**config.mk**
```make
export PLATFORM = ihp-sg13g2
export DESIGN_NAME = adex_core_scheduler
export DESIGN_NICKNAME = d
export VERILOG_FILES = /design/src/rtl/adex_pkg.sv /design/src/rtl/adex_ctx_regfile.sv /design/src/rtl/adex_core_scheduler.sv
export SDC_FILE = /design/constraint.sdc
export NUM_CORES = 1
export LEC_CHECK = 0
export BUFFER_PORTS_ARGS = -buffer_cell sg13g2_buf_2
export CORE_ASPECT_RATIO = 1.1
export CORE_MARGIN = 20
export CORE_UTILIZATION = 53
export DETAILED_ROUTE_END_ITERATION = 12
export HOLD_SLACK_MARGIN = 0.1
export PLACE_DENSITY = 0.81
export SYNTH_ARGS = -nofsm -noshare
export SYNTH_HDL_FRONTEND = slang
export SYNTH_HIERARCHICAL = 1
export SYNTH_SLANG_ARGS = --single-unit
```
**constraint.sdc**
```tcl
create_clock -name clk -period 1.25 [get_ports clk]
set_input_delay 0 -clock clk [delete_from_list [all_inputs] [get_ports clk]]
set_output_delay 0 -clock clk [all_outputs]
set_load 0.01 [all_outputs]
```
**src/rtl/adex_pkg.sv**
```systemverilog
// Shared constants and types for the AdEx core scheduler: Q8.8 reset values,
// scheduler state encoding and the index-width helper.
package adex_pkg;

    localparam logic [15:0] ADEX_V_INIT = 16'hBF00;  // -65.0 mV in Q8.8
    localparam logic [15:0] ADEX_W_INIT = 16'h0000;

    typedef enum logic [1:0] {
        S_IDLE  = 2'd0,
        S_ISSUE = 2'd1,
        S_WAIT  = 2'd2,
        S_WRITE = 2'd3
    } sched_state_t;

    // A single context still needs a 1-bit index port.
    function automatic int idx_w(input int n);
        return (n > 1) ? $clog2(n) : 1;
    endfunction

endpackage

```
**src/rtl/adex_ctx_regfile.sv**
```systemverilog
// Per-neuron {V, w} context storage: one synchronous write port, two
// asynchronous read ports and a bulk reload to the initial word.
module adex_ctx_regfile
    import adex_pkg::*;
#(
    parameter int          NUM_NEURONS = 4,
    parameter int          IW          = idx_w(NUM_NEURONS),
    parameter logic [31:0] INIT_WORD   = {ADEX_V_INIT, ADEX_W_INIT}
) (
    input  logic          clk,
    input  logic          reset,
    input  logic          i_init,
    input  logic          i_we,
    input  logic [IW-1:0] i_waddr,
    input  logic [31:0]   i_wdata,
    input  logic [IW-1:0] i_raddr_a,
    output logic [31:0]   o_rdata_a,
    input  logic [IW-1:0] i_raddr_b,
    output logic [31:0]   o_rdata_b
);

    localparam logic [IW:0] N_LIM = (IW+1)'(NUM_NEURONS);

    logic [31:0] r_mem [NUM_NEURONS];

    always_ff @(posedge clk) begin
        if (reset || i_init) begin
            for (int i = 0; i < NUM_NEURONS; i++) r_mem[i] <= INIT_WORD;
        end else if (i_we) begin
            r_mem[i_waddr] <= i_wdata;
        end
    end

    // Indices past the last context read as zero when NUM_NEURONS is not a power of two.
    assign o_rdata_a = ({1'b0, i_raddr_a} < N_LIM) ? r_mem[i_raddr_a] : 32'h0;
    assign o_rdata_b = ({1'b0, i_raddr_b} < N_LIM) ? r_mem[i_raddr_b] : 32'h0;

endmodule

```
**src/rtl/adex_core_scheduler.sv**
```systemverilog
// Time-multiplexes one AdEx update core over NUM_NEURONS contexts, one sweep per tick.
// Optional per-neuron saturating spike counters with `define ADEX_SPIKE_COUNT_EN.
module adex_core_scheduler
    import adex_pkg::*;
#(
    parameter int          NUM_NEURONS = 4,
    parameter int          TICK_DIV    = 1000,
    parameter int          WAIT_MAX    = 255,
    parameter logic [15:0] V_INIT      = ADEX_V_INIT,
    parameter logic [15:0] W_INIT      = ADEX_W_INIT,
    parameter int          IW          = idx_w(NUM_NEURONS)
) (
    input  logic                   clk,
    input  logic                   reset,
    input  logic                   enable,
    input  logic                   init,
    output logic                   core_start,
    output logic [IW-1:0]          core_nid,
    output logic [15:0]            core_v,
    output logic [15:0]            core_w,
    input  logic                   core_done,
    input  logic [15:0]            core_v_next,
    input  logic [15:0]            core_w_next,
    input  logic                   core_spike,
    output logic [NUM_NEURONS-1:0] spikes,
    output logic                   step_done,
    output logic [15:0]            step_cnt,
    output logic                   overrun,
    output logic                   core_err,
    input  logic [IW-1:0]          rd_idx,
    output logic [15:0]            rd_v,
    output logic [15:0]            rd_w,
`ifdef ADEX_SPIKE_COUNT_EN
    output logic [7:0]             rd_cnt,
`endif
    output logic [1:0]             dbg_state
);

    localparam int              TW        = (TICK_DIV > 1) ? $clog2(TICK_DIV) : 1;
    localparam int              WW        = $clog2(WAIT_MAX + 1);
    localparam logic [TW-1:0]   TICK_LAST = TW'(TICK_DIV - 1);
    localparam logic [WW-1:0]   WAIT_LAST = WW'(WAIT_MAX - 1);
    localparam logic [IW-1:0]   NID_LAST  = IW'(NUM_NEURONS - 1);

    sched_state_t           r_state;
    logic [TW-1:0]          r_tick_cnt;
    logic [WW-1:0]          r_wait_cnt;
    logic [IW-1:0]          r_nid;
    logic [NUM_NEURONS-1:0] r_scratch;
    logic [NUM_NEURONS-1:0] r_spikes;
    logic [15:0]            r_res_v;
    logic [15:0]            r_res_w;
    logic                   r_res_spike;
    logic                   r_core_start;
    logic                   r_step_done;
    logic [15:0]            r_step_cnt;
    logic                   r_overrun;
    logic                   r_core_err;

    logic                   w_tick;
    logic                   w_ctx_init;
    logic                   w_ctx_we;
    logic [31:0]            w_ctx_cur;
    logic [31:0]            w_ctx_rd;
    logic [NUM_NEURONS-1:0] w_scratch_next;

    assign w_tick     = enable && (r_tick_cnt == TICK_LAST);
    assign w_ctx_init = init && (r_state == S_IDLE);
    assign w_ctx_we   = (r_state == S_WRITE);

    always_comb begin
        w_scratch_next        = r_scratch;
        w_scratch_next[r_nid] = r_res_spike;
    end

    always_ff @(posedge clk) begin
        if (reset || !enable || r_tick_cnt == TICK_LAST) r_tick_cnt <= '0;
        else                                             r_tick_cnt <= r_tick_cnt + 1'b1;
    end

    adex_ctx_regfile #(
        .NUM_NEURONS (NUM_NEURONS),
        .IW          (IW),
        .INIT_WORD   ({V_INIT, W_INIT})
    ) u_ctx (
        .clk       (clk),
        .reset     (reset),
        .i_init    (w_ctx_init),
        .i_we      (w_ctx_we),
        .i_waddr   (r_nid),
        .i_wdata   ({r_res_v, r_res_w}),
        .i_raddr_a (r_nid),
        .o_rdata_a (w_ctx_cur),
        .i_raddr_b (rd_idx),
        .o_rdata_b (w_ctx_rd)
    );

    // Core results are captured on core_done so the core need not hold them into S_WRITE.
    always_ff @(posedge clk) begin
        if (reset) begin
            r_state      <= S_IDLE;
            r_wait_cnt   <= '0;
            r_nid        <= '0;
            r_scratch    <= '0;
            r_spikes     <= '0;
            r_res_v      <= '0;
            r_res_w      <= '0;
            r_res_spike  <= 1'b0;
            r_core_start <= 1'b0;
            r_step_done  <= 1'b0;
            r_step_cnt   <= '0;
            r_overrun    <= 1'b0;
            r_core_err   <= 1'b0;
        end else begin
            r_core_start <= 1'b0;
            r_step_done  <= 1'b0;
            if (w_tick && r_state != S_IDLE) r_overrun <= 1'b1;
            case (r_state)
                S_IDLE: begin
                    if (!init && w_tick) begin
                        r_state      <= S_ISSUE;
                        r_nid        <= '0;
                        r_scratch    <= '0;
                        r_core_start <= 1'b1;
                    end
                end
                S_ISSUE: begin
                    r_state    <= S_WAIT;
                    r_wait_cnt <= '0;
                end
                S_WAIT: begin
                    if (core_done) begin
                        r_state     <= S_WRITE;
                        r_res_v     <= core_v_next;
                        r_res_w     <= core_w_next;
                        r_res_spike <= core_spike;
                    end else if (r_wait_cnt == WAIT_LAST) begin
                        r_state    <= S_IDLE;
                        r_core_err <= 1'b1;
                    end else begin
                        r_wait_cnt <= r_wait_cnt + 1'b1;
                    end
                end
                S_WRITE: begin
                    r_scratch <= w_scratch_next;
                    if (r_nid == NID_LAST) begin
                        r_state     <= S_IDLE;
                        r_spikes    <= w_scratch_next;
                        r_step_done <= 1'b1;
                        r_step_cnt  <= r_step_cnt + 16'd1;
                    end else if (enable) begin
                        r_state      <= S_ISSUE;
                        r_nid        <= r_nid + 1'b1;
                        r_core_start <= 1'b1;
                    end else begin
                        r_state <= S_IDLE;
                    end
                end
                default: r_state <= S_IDLE;
            endcase
        end
    end

`ifdef ADEX_SPIKE_COUNT_EN
    localparam logic [IW:0] N_LIM = (IW+1)'(NUM_NEURONS);

    logic [7:0] r_spk_cnt [NUM_NEURONS];

    always_ff @(posedge clk) begin
        if (reset || w_ctx_init) begin
            for (int i = 0; i < NUM_NEURONS; i++) r_spk_cnt[i] <= 8'd0;
        end else if (w_ctx_we && r_res_spike && r_spk_cnt[r_nid] != 8'hFF) begin
            r_spk_cnt[r_nid] <= r_spk_cnt[r_nid] + 8'd1;
        end
    end

    assign rd_cnt = ({1'b0, rd_idx} < N_LIM) ? r_spk_cnt[rd_idx] : 8'd0;
`endif

    assign core_start = r_core_start;
    assign core_nid   = r_nid;
    assign core_v     = w_ctx_cur[31:16];
    assign core_w     = w_ctx_cur[15:0];
    assign spikes     = r_spikes;
    assign step_done  = r_step_done;
    assign step_cnt   = r_step_cnt;
    assign overrun    = r_overrun;
    assign core_err   = r_core_err;
    assign rd_v       = w_ctx_rd[31:16];
    assign rd_w       = w_ctx_rd[15:0];
    assign dbg_state  = r_state;

endmodule

```
After elaboration in Yosys (flattened, before gate mapping)
Memories as Yosys holds them, arrays and structs flattened. A register that Yosys moved wholly into a read port is not among the register bits. Index checks and enable logic that the tools add are counted. W data, S select, Z words.

$add $sub $neg: 4. Magnitude comparators: 2. Equal/unequal tests: 12. Multiplexer cells: 33. Bitwise gates (word level): 2. Reduce and logical (&&, ||, !) cells: 23.

Operators by type and width (count): $mux W32 (1); $reduce_or A32 Y1 (1); $mux W2 (9); $add A16 B1 Y16 const B (1); $mux W8 (2); $pmux W8 S2 (1); $mux W1 (13); $add A10 B1 Y10 const B (1); $eq A10 B10 Y1 const B (1); $add A8 B1 Y8 const B (1); $eq A8 B8 Y1 const B (1); $ne A2 B2 Y1 const B (4); $pmux W2 S4 (1); $pmux W4 S2 (1); $reduce_and A2 Y1 (4); $eq A2 B2 Y1 const B (3); $reduce_and A3 Y1 (2); $reduce_bool A2 Y1 (3); $logic_and A1 B1 Y1 (5); $bwmux W4 (1); $mux W4 (1); $pmux W2 S2 (1); $reduce_and A4 Y1 (1); $logic_or A1 B1 Y1 (3); 12 further kinds (14).

Flip-flop bits (word level): 83. RAM bits: 128. Output and inout bits: 92. Memories: 1.

Memory list: u_ctx.r_mem (words 4, bits a word 32, rd ports 2, clocked after Yosys merged registers in 1, wr ports 4, line adex_ctx_regfile.sv:24) `logic [31:0] r_mem [NUM_NEURONS];`.

Logic depth before layout (Yosys ltp)
Gate-level depths: netlist of run 1.

Word-level depth: 7. Mapped depth: 9. Mapped depth without buffers: 5.

Hierarchy
The synthesis of run 1 kept the hierarchy.

By module, submodules not included: adex_ctx_regfile (instances 1, cells each 605, area each 12624.1 µm², sequential area each 6270.6 µm²); adex_core_scheduler (instances 1, cells each 419, area each 7067.1 µm², sequential area each 4017.1 µm²).

Worst setup path before layout of run 1
No wires, ideal clock.

Path kind: reg2reg. From: reg r_state[0], in the netlist dbg_state[0]. To: mem u_ctx.r_mem[3][4]. Arrival time: 1.203 ns. Setup slack: -0.076 ns. Stages on the path, launching flop included: 10. Path buffers: 4. Clock period less this slack: 1.326 ns. Path through: dfrbpq_1 buf_1 nand2_1 inv_1 buf_16 and3_2 buf_8 buf_8 nand3_1 a21oi_1.

RTL lines: from (decl) (line adex_core_scheduler.sv:45) `sched_state_t r_state;`; from (signal assigned) (line adex_core_scheduler.sv:101) `r_state <= S_IDLE;`; from (signal assigned) (line adex_core_scheduler.sv:121) `r_state <= S_ISSUE;`; from (signal assigned) (line adex_core_scheduler.sv:128) `r_state <= S_WAIT;`; to (decl) (line adex_ctx_regfile.sv:24).

Final worst setup path of run 1
From: reg r_state[1], in the netlist dbg_state[1]. To: reg r_step_cnt[14], in the netlist step_cnt[14].

Longest elaborated chain between the ends: 2.

RTL lines: $eq A2 B2 Y1 (line adex_core_scheduler.sv:118) `case (r_state)`; $reduce_and A2 Y1 (no line); to (signal assigned) (line adex_core_scheduler.sv:150) `r_step_cnt <= r_step_cnt + 16'd1;`; to (decl) (line adex_core_scheduler.sv:56) `logic [15:0] r_step_cnt;`.

Every way passes these cells. A chain may end at the register's enable or synchronous reset.

==> results of run 1 <==
power by group through the flow:
stage	clock [µW]	combinational, µW	sequential, µW
final	5570	496	8980
after global routing	5830	532	8970
after CTS	5600	469	8980
after detailed placement	0	397	9050
after global placement	0	392	9050
after floorplan	0	294	9050
area by class of cell:
type / count / area, µm²
Clock buffer: 34 / 1433
Fill cell: 1557 / 10930
Inverter: 60 / 328.4
Multi-Input combinational cell: 664 / 8145
Sequential cell: 210 / 10290
Tie cell: 210 / 1524
Timing Repair Buffer: 320 / 3386
through the flow:
step                      TNS (ns)  instances  cell area, µm²  hold slack (ns)
final                            0       1498           25110           0.1514
after global placement           0       1412           22650           0.1735
after CTS                        0       1483           24770           0.1386
after floorplan                  0       1232           21210           0.1058
after global routing       -0.1086       1498           25110           0.1611
after detailed placement  -0.01500       1412           22650           0.1747
metal layers:
metal,vias to the layer above,share of wire,track usage
Metal1,4602,-,-
Metal2,4040,0.57,0.2653
Metal3,228,0.39,0.1367
Metal4,2,0.039,0.003027
Metal5,-,0.0011,0
kinds of logic (layout without fill, tap and decap cells):
family | Yosys count | after routing | synth area share
and+or+nand+nor | 387 | 387 | 0.1728
xor gates and xnor gates | 20 | 20 | 0.01474
buffers and inverters | 148 | 414 | 0.06726
other | 2 | 210 | 0.0007371
AOI/OAI and AO/OA | 188 | 188 | 0.09359
DFF | 210 | 210 | 0.5225
muxes | 69 | 69 | 0.1284
final timing paths:
check | cells after the start | startpoint | end | slack (ns)
hold reg to reg | 2 | spikes[2] | spikes[2] | 0.30
hold / removal | 5 | init | r_scratch[2] | 0.15
setup / recovery | 7 | dbg_state[1] | step_cnt[14] | 0.02
setup reg to reg | 7 | dbg_state[1] | step_cnt[14] | 0.02
cells in the final DEF, fill, tap and decap left out, types with 4 or more instances in the layout:
cell / Yosys / routed
dfrbpq_1: 210 / 206
or3_2: 4 / 4
a21o_1: 26 / 26
nor4_1: 32 / 27
nor2b_1: 7 / 7
buf_4: 16 / 14
tiehi: 2 / 210
xor2_1: 9 / 9
buf_1: 30 / 84
buf_16: 1 / 30
nand4_1: 11 / 11
nand3_1: 96 / 96
or2_1: 18 / 18
inv_1: 60 / 59
a22oi_1: 15 / 15
mux2_1: 5 / 5
a21oi_1: 68 / 64
o21ai_1: 76 / 76
nor2_1: 33 / 33
nand3b_1: 5 / 5
dlygate4sd3_1: 0 / 36
nor4_2: 1 / 6
buf_2: 32 / 167
a21oi_2: 1 / 5
nand2b_1: 7 / 7
and4_1: 5 / 5
dfrbpq_2: 0 / 4
nand2_1: 142 / 141
buf_8: 9 / 23
mux4_1: 64 / 64
and2_1: 11 / 11
nor3_1: 4 / 4
xnor2_1: 11 / 11
what timing repair did:
item / 4_1_cts / 5_1_grt
resized for setup: 19 / 32
hold endpoints to repair: 48 / 0
pin swaps: 0 / 6
endpoints found under the setup margin: 48 / 65
hold buffers: 36 / 0
setup buffers: 1 / 15
critical path, cell delays in order (launching register included):
cell	delay, ns
dfrbpq_2	0.21
buf_2	0.10
and4_1	0.19
nand4_1	0.15
buf_4	0.12
buf_1	0.06
or4_1	0.20
a21oi_2	0.06
flip-flops by register name, summed over array words and instances, names as in the netlist, 2 cells and up:
name / cells
r_wait_cnt: 8
spikes: 4
r_scratch: 3
r_res_w: 16
step_cnt: 16
core_nid: 2
r_tick_cnt: 10
r_res_v: 16
dbg_state: 2
u_ctx/r_mem: 128
==> flow_metrics.env, run 1 <==
export IMPL_p_per_area_nw_per_um2=598.9
export IMPL_path_clk_slew_ns=0.03
export IMPL_clock_root_buffer="buf_8"
export IMPL_overflow=0
export IMPL_synth_flop_cell="dfrbpq_1"
export IMPL_gp_congestion=0.5445
export IMPL_diodes=0
export IMPL_final_min_clock_period_ns=1.227
export IMPL_relSlewSlack=0.8577
export IMPL_numClockSinks=210
export IMPL_worstPathArrival_ns=1.40
export IMPL_start_util=0.5464
export IMPL_coreArea_um2=36040
export IMPL_finalHoldViolCount=0
export IMPL_nets=1538
export IMPL_skew_ns=0.008161
export IMPL_power_static_leakage_uw=0.8630
export IMPL_ir_drop_uv=17480
export IMPL_cp_end_kind="flip-flop"
export IMPL_wl_metal3_um=16160
export IMPL_worstPathRequired_ns=1.42
export IMPL_die_y_um=242.2
export IMPL_tightest_slew_ns=0.3568
export IMPL_ys_warn_count=4
export IMPL_taps=0
export IMPL_drive_above_1_share=0.1742
export IMPL_io_buffers=131
export IMPL_drv_slew=0
export IMPL_p_clk_frac=0.370
export IMPL_rsz0062_at_grt="true"
export IMPL_drv_fanout=0
export IMPL_synth_common_cells="210 x dfrbpq_1, 142 x nand2_1, 96 x nand3_1"
export IMPL_grtUsageTotal=0.09725
export IMPL_die_w_um=223.8
export IMPL_netlist_top_cells_area="dfrbpq_1 52%, mux4_1 12%, nand2_1 5.2%"
export IMPL_grt_pass1_vias=9016
export IMPL_status="complete, no violations"
export IMPL_yosysMostFrequentCell="dfrbpq_1"
export IMPL_routed_wl_um=41080
export IMPL_drv_cap=0
export IMPL_rows=52
export IMPL_switching_share=0.1447
export IMPL_synth_seq_area_share=0.5225
export IMPL_vias=8872
export IMPL_totalPowerFinal_uw=15040
export IMPL_areaGrowthSynthToFinish_pct=27.52
export IMPL_internal_power_uw=12860
export IMPL_remaining_drc_errors=0
export IMPL_combinationalPowerShare=0.033
export IMPL_synth_top_cell_by_area="dfrbpq_1"
export IMPL_cts_inserted_buffers=32
export IMPL_ys_seq_elements=210
export IMPL_final_core_util=0.6967
export IMPL_clockBufferDepth=3
export IMPL_cts_max_level=2
export IMPL_drt_metal2_wl_um=23290
export IMPL_ant_nets=0
export IMPL_ioPinCount=132
export IMPL_critPathLaunchType="flip-flop"
export IMPL_synth_cell_type_count=40
export IMPL_hp_class="in -> reg"
export IMPL_place_hpwl_um=31040
export IMPL_first_pass_iters=5
export IMPL_p_seq_frac=0.597
export IMPL_viasPerCell=5.923
export IMPL_wl_metal4_um=1588
export IMPL_pre_cts_ws_ns=-0.007942
export IMPL_grt_start_max_net_pins=9
export IMPL_cts_tree="done"
export IMPL_antenna_found_initial=0
export IMPL_setup_violations=0
export IMPL_drtIter0Drc=443
export IMPL_avgSynthCellArea_um2=19.23
export IMPL_power_switching_uw=2176
export IMPL_synth_top_area_frac=0.5225
export IMPL_fin_ws_ns=0.02279
export IMPL_worstSkewPairLatency_ns=0.30
export IMPL_max_freq_mhz=814.9
export IMPL_die_area_um2=54190
export IMPL_grt_pass1_wl_um=62830
export IMPL_fin_crit_sh=0.9818
export IMPL_path_max_fanout=7
export IMPL_syn_area_um2=19690
export IMPL_wire_per_inst_um=27.42
export IMPL_worstSetupPathType="reg -> reg"
export IMPL_syn_inst=1024
(Power assumes the default switching activity.)
==> inputs of run 2 (changes only) <==
Settings changed: SYNTH_HIERARCHICAL 1 to unset.
==> run 2 against run 1 <==
Via count decreased by 6.3%. Sequential power grew 2%. Clock power shrank 0.9%. Clock skew shrank 0.0016 ns. Die area fell by 0.15%. Wire length down 3.4%. Synthesized cell count is 5.4% lower. Non-clock buffer count fell by 32. Largest power group unchanged.
==> flow_metrics.env, run 2 <==
export IMPL_status="complete, no violations"
export IMPL_start_util=0.5454
export IMPL_relSlewSlack=0.8874
export IMPL_max_freq_mhz=851.2
export IMPL_drv_fanout=0
export IMPL_remaining_drc_errors=0
export IMPL_skew_ns=0.006551
export IMPL_die_area_um2=54110
export IMPL_worstReg2RegEnd="r_res_v[15]"
export IMPL_synth_top_area_frac=0.5284
export IMPL_gp_congestion=0.5538
export IMPL_wire_per_inst_um=27.93
export IMPL_rsz0062_at_grt="false"
export IMPL_avgSynthCellArea_um2=20.28
export IMPL_io_buffers=131
export IMPL_die_w_um=223.6
export IMPL_final_common_cell="tiehi"
export IMPL_tightest_slew_ns=0.2823
export IMPL_rows=52
export IMPL_finalHoldViolCount=0
export IMPL_grt_pass1_wl_um=60570
export IMPL_min_from="core_v_next[0]"
export IMPL_fin_crit_sh=0.9398
export IMPL_path_clk_slew_ns=0.03
export IMPL_yosysMostFrequentCell="dfrbpq_1"
export IMPL_drt_metal2_wl_um=22110
export IMPL_ir_drop_uv=13240
export IMPL_viasPerCell=5.852
export IMPL_cp_end_kind="flip-flop"
export IMPL_syn_area_um2=19660
export IMPL_critPathLaunchType="flip-flop"
export IMPL_syn_inst=969
export IMPL_setup_violations=0
export IMPL_ioPinCount=132
export IMPL_synth_common_cells="212 x dfrbpq_1, 153 x nand2_1, 86 x and2_1"
export IMPL_worstSkewPairLatency_ns=0.30
export IMPL_cts_tree="done"
export IMPL_diodes=0
export IMPL_grt_start_max_net_pins=9
export IMPL_pre_cts_ws_ns=-0.003128
export IMPL_first_pass_iters=5
export IMPL_clock_root_buffer="buf_8"
export IMPL_synth_seq_area_share=0.5284
export IMPL_whs_path_depth=4
export IMPL_netlist_top_cells_area="dfrbpq_1 53%, mux4_1 12%, nand2_1 5.6%"
export IMPL_synth_flop_cell="dfrbpq_1"
export IMPL_top_register="u_ctx.r_mem"
export IMPL_ys_seq_elements=212
export IMPL_numClockSinks=212
export IMPL_worstPathRequired_ns=1.41
export IMPL_reg2reg_from="dbg_state[1]"
export IMPL_power_static_leakage_uw=0.8840
export IMPL_final_min_clock_period_ns=1.175
export IMPL_coreArea_um2=36040
export IMPL_taps=0
export IMPL_worstSetupPathType="reg -> reg"
export IMPL_p_per_area_nw_per_um2=625.6
export IMPL_synth_cell_type_count=36
export IMPL_min_to="r_res_v[0]"
export IMPL_final_core_util=0.6808
export IMPL_die_y_um=242.0
export IMPL_overflow=0
export IMPL_drv_slew=0
export IMPL_vias=8315
export IMPL_timing_hold_ws_ns=0.2492
export IMPL_wl_metal3_um=15800
export IMPL_grtUsageTotal=0.09573
export IMPL_wl_metal4_um=1780
export IMPL_drv_cap=0
export IMPL_antenna_found_initial=0
export IMPL_drive_above_1_share=0.1703
export IMPL_fin_ws_ns=0.07524
export IMPL_clockBufferDepth=3
export IMPL_grt_pass1_vias=8403
export IMPL_routed_wl_um=39690
export IMPL_synth_top_cell_by_area="dfrbpq_1"
export IMPL_largest_register_ffs=128
export IMPL_areaGrowthSynthToFinish_pct=24.83
export IMPL_drtIter0Drc=489
export IMPL_hp_class="in -> reg"
export IMPL_rrSetupSlack_ns=0.08
export IMPL_cts_max_level=2
export IMPL_r2r_cells=7
export IMPL_setup_tns_final_ns=0
export IMPL_ys_warn_count=1
export IMPL_place_hpwl_um=29890
export IMPL_nets=1461
export IMPL_cts_inserted_buffers=32
export IMPL_ant_nets=0
export IMPL_layout_common_cells="212 x tiehi, 206 x dfrbpq_1, 171 x buf_2, 153 x nand2_1, 85 x and2_1"
export IMPL_worstPathArrival_ns=1.34
export IMPL_path_max_fanout=7
[run 2: stage by stage]
step	area, µm²	total power, µW	std cells
after global placement	22410	9806	1344
final	24540	15350	1421
after floorplan	21190	9688	1180
after detailed placement	22410	9811	1344
after global routing	24540	15650	1421
after CTS	24450	15340	1417
[run 2: logic make-up (layout without fill, tap and decap cells)]
logic type,after synthesis,in the layout,synth area share
and+or+nand+nor,342,342,0.1473
DFF,212,212,0.5284
AOI/OAI and AO/OA,190,190,0.1061
buffers and inverters,126,367,0.06600
muxes,78,78,0.1370
xor gates and xnor gates,20,20,0.01477
other,1,212,0.0003693
[run 2: layer usage]
layer	global-route usage	vias up	part of all wire
Metal5	0	-	0.000025
Metal4	0.001148	2	0.045
Metal3	0.1367	246	0.40
Metal2	0.2602	3779	0.56
Metal1	-	4288	-
[run 2: worst max-delay path by stage]
| stage | startpoint | end | slack, ns | cells after the start |
|---|---|---|---|---|
| 5_1_grt | core_nid[0] | u_ctx.r_mem[3][18] | 0.006 | 7 |
| 4_1_cts | flip-flop | core_w[13] | 0.006 | 3 |
| 6_report | dbg_state[1] | r_res_v[15] | 0.08 | 7 |
| 2_1_floorplan | dbg_state[0] | u_ctx.r_mem[0][22] | 0.08 | 7 |
| 3_3_place_gp | core_nid[0] | u_ctx.r_mem[1][7] | 0.01 | 6 |
| 3_5_place_dp | core_nid[0] | step_cnt[11] | -0.003 | 5 |
[run 2: layout make-up]
| type | count | area (µm²) |
|---|---|---|
| clock buffers | 33 | 1388 |
| tie cells | 212 | 1539 |
| flip-flops and latches | 212 | 10400 |
| inverters | 45 | 244.9 |
| repair buffers | 288 | 2957 |
| fillers | 1621 | 11510 |
| multi-input cells | 630 | 8000 |
| clock inverters | 1 | 10.89 |
[run 2: critical path, stage by stage (launching register included)]
cell and delay (ns):
dfrbpq_2 0.21, buf_4 0.12, nor2b_2 0.16, and2_2 0.15, buf_8 0.09, buf_1 0.12, nand2_1 0.09, a21oi_1 0.10
[run 2: timing repair]
item | in CTS | in global routing
setup buffers | 2 | 4
pin swaps | 1 | 5
hold buffers | 37 | 0
gates resized for setup | 5 | 14
setup endpoints to repair | 20 | 102
endpoints found under the hold margin | 51 | 0
[run 2: where the power goes]
part | switching, µW | internal, µW
clock | 1980 | 3540
sequential | 29.4 | 9110
combinational | 369 | 324
total | 2380 | 13000
==> inputs of run 3 (changes only) <==
Settings changed: CORE_ASPECT_RATIO 1.1 to 1.75.
==> run 3 against run 2 <==
Count of clock-buffer cells in the layout stayed put. Combinational power shrank 3%. Sequential cell count unchanged. Largest power group unchanged. Highest routed layer unchanged. Critical path depth decreased by 4. Via count fell by 1.4%. Core utilization down 0.44 points.
==> flow_metrics.env, run 3 (synthesis results as in run 2) <==
export IMPL_status="complete, no violations"
export IMPL_diodes=0
export IMPL_gp_congestion=0.5201
export IMPL_numClockSinks=212
export IMPL_final_core_util=0.6764
export IMPL_p_per_area_nw_per_um2=625.3
export IMPL_drv_cap=0
export IMPL_regArea_um2=10400
export IMPL_finalHoldViolCount=0
export IMPL_first_pass_iters=5
export IMPL_top_register="u_ctx.r_mem"
export IMPL_drtIter0Drc=426
export IMPL_final_area_um2=24460
export IMPL_hp_class="in -> reg"
export IMPL_rrSetupSlack_ns=0.07
export IMPL_setup_violations=0
export IMPL_cts_tree="done"
export IMPL_place_inst=1342
export IMPL_cp_end_kind="output pin"
export IMPL_num_fill_cells=1645
export IMPL_path_max_fanout=8
export IMPL_clockBufferDepth=3
export IMPL_worstSkewPairLatency_ns=0.30
export IMPL_grt_pass1_vias=8353
export IMPL_antenna_found_initial=0
export IMPL_power_static_leakage_uw=0.8937
export IMPL_clock_root_buffer="buf_8"
export IMPL_path_clk_slew_ns=0.03
export IMPL_coreArea_um2=36160
export IMPL_cts_max_level=2
export IMPL_setup_tns_final_ns=0
export IMPL_instances_no_fill=1417
export IMPL_final_common_cell="tiehi"
export IMPL_final_min_clock_period_ns=1.202
export IMPL_rsz0062_at_grt="true"
export IMPL_r2r_cells=5
export IMPL_largest_register_ffs=128
export IMPL_die_y_um=294.8
export IMPL_vias=8196
export IMPL_rows=66
export IMPL_overflow=0
export IMPL_remaining_drc_errors=0
export IMPL_ir_drop_uv=15500
export IMPL_routed_wl_um=39540
export IMPL_nets=1457
export IMPL_cts_inserted_buffers=32
export IMPL_viasPerCell=5.784
export IMPL_dpl_cell_area_um2=22350
export IMPL_grtUsageTotal=0.09636
export IMPL_ioPinCount=132
export IMPL_fin_crit_sh=0.9615
export IMPL_drive_above_1_share=0.1680
export IMPL_wire_per_inst_um=27.90
export IMPL_drv_fanout=0
export IMPL_worstPathArrival_ns=1.20
export IMPL_worstSetupPathType="reg -> out"
export IMPL_die_w_um=185.6
export IMPL_grt_pass1_wl_um=60520
export IMPL_totalPowerFinal_uw=15300
export IMPL_ant_nets=0
export IMPL_io_buffers=131
export IMPL_max_freq_mhz=832.0
export IMPL_drv_slew=0
export IMPL_whs_path_depth=4
export IMPL_tightest_slew_ns=0.2952
export IMPL_grt_start_max_net_pins=9
export IMPL_skew_ns=0.004582
export IMPL_areaGrowthSynthToFinish_pct=24.45
export IMPL_taps=0
export IMPL_start_util=0.5435
export IMPL_multi_input_area_um2=7996
export IMPL_relSlewSlack=0.8823
export IMPL_die_area_um2=54700
export IMPL_place_hpwl_um=30500
export IMPL_critPathLaunchType="flip-flop"
export IMPL_worstPathRequired_ns=1.25
export IMPL_layout_common_cells="212 x tiehi, 206 x dfrbpq_1, 167 x buf_2, 152 x nand2_1, 85 x and2_1"
==> run 3: area by class of cell <==
cell class              instances  area share
flip-flops and latches        212      0.4250
multi-input cells             630      0.3269
repair buffers                284      0.1180
tie cells                     212     0.06290
clock buffers                  33     0.05674
inverters                      45     0.01001
clock inverters                 1   0.0004450
==> run 3: metal layers <==
layer	wire length (µm)	vias up	part of all wire	GRT usage
Metal2	22520	3713	0.57	0.2668
Metal1	-	4288	-	-
Metal5	2	-	0.000051	0
Metal3	15720	191	0.40	0.1311
Metal4	1304	4	0.033	0.002870
==> run 3: what timing repair did <==
item | in CTS | in global routing
hold buffers | 37 | 0
resized for setup | 5 | 17
endpoints found under the setup margin | 36 | 121
setup buffers | 0 | 4
pin swaps | 0 | 2
hold endpoints to repair | 53 | 0
==> run 3: power breakdown <==
part / total [µW] / switching, µW / internal (µW)
clock: 5480 / 1940 / 3540
sequential: 9140 / 33.5 / 9110
combinational: 674 / 357 / 317
total: 15300 / 2330 / 13000
==> run 3: worst paths after layout <==
| path | endpoint | from |
|---|---|---|
| max | core_w[15] | flip-flop |
| min | r_res_v[11] | core_v_next[11] |
| max reg2reg | step_cnt[5] | core_nid[0] |
| min reg2reg | spikes[1] | spikes[1] |
==> run 3: critical path, stage by stage (launching register included) <==
cell and delay (ns):
dfrbpq_2 0.30, buf_4 0.22, mux4_1 0.28, buf_2 0.10
==> run 3: through the flow <==
| stage | setup WS, ns | hold slack (ns) |
|---|---|---|
| final | 0.04812 | 0.2486 |
| after global routing | -0.02286 | 0.2338 |
| after CTS | 0.005476 | 0.2316 |
| after detailed placement | -0.007823 | 0.1769 |
| after global placement | 0.01950 | 0.1730 |
| after floorplan | 0.07717 | 0.09779 |
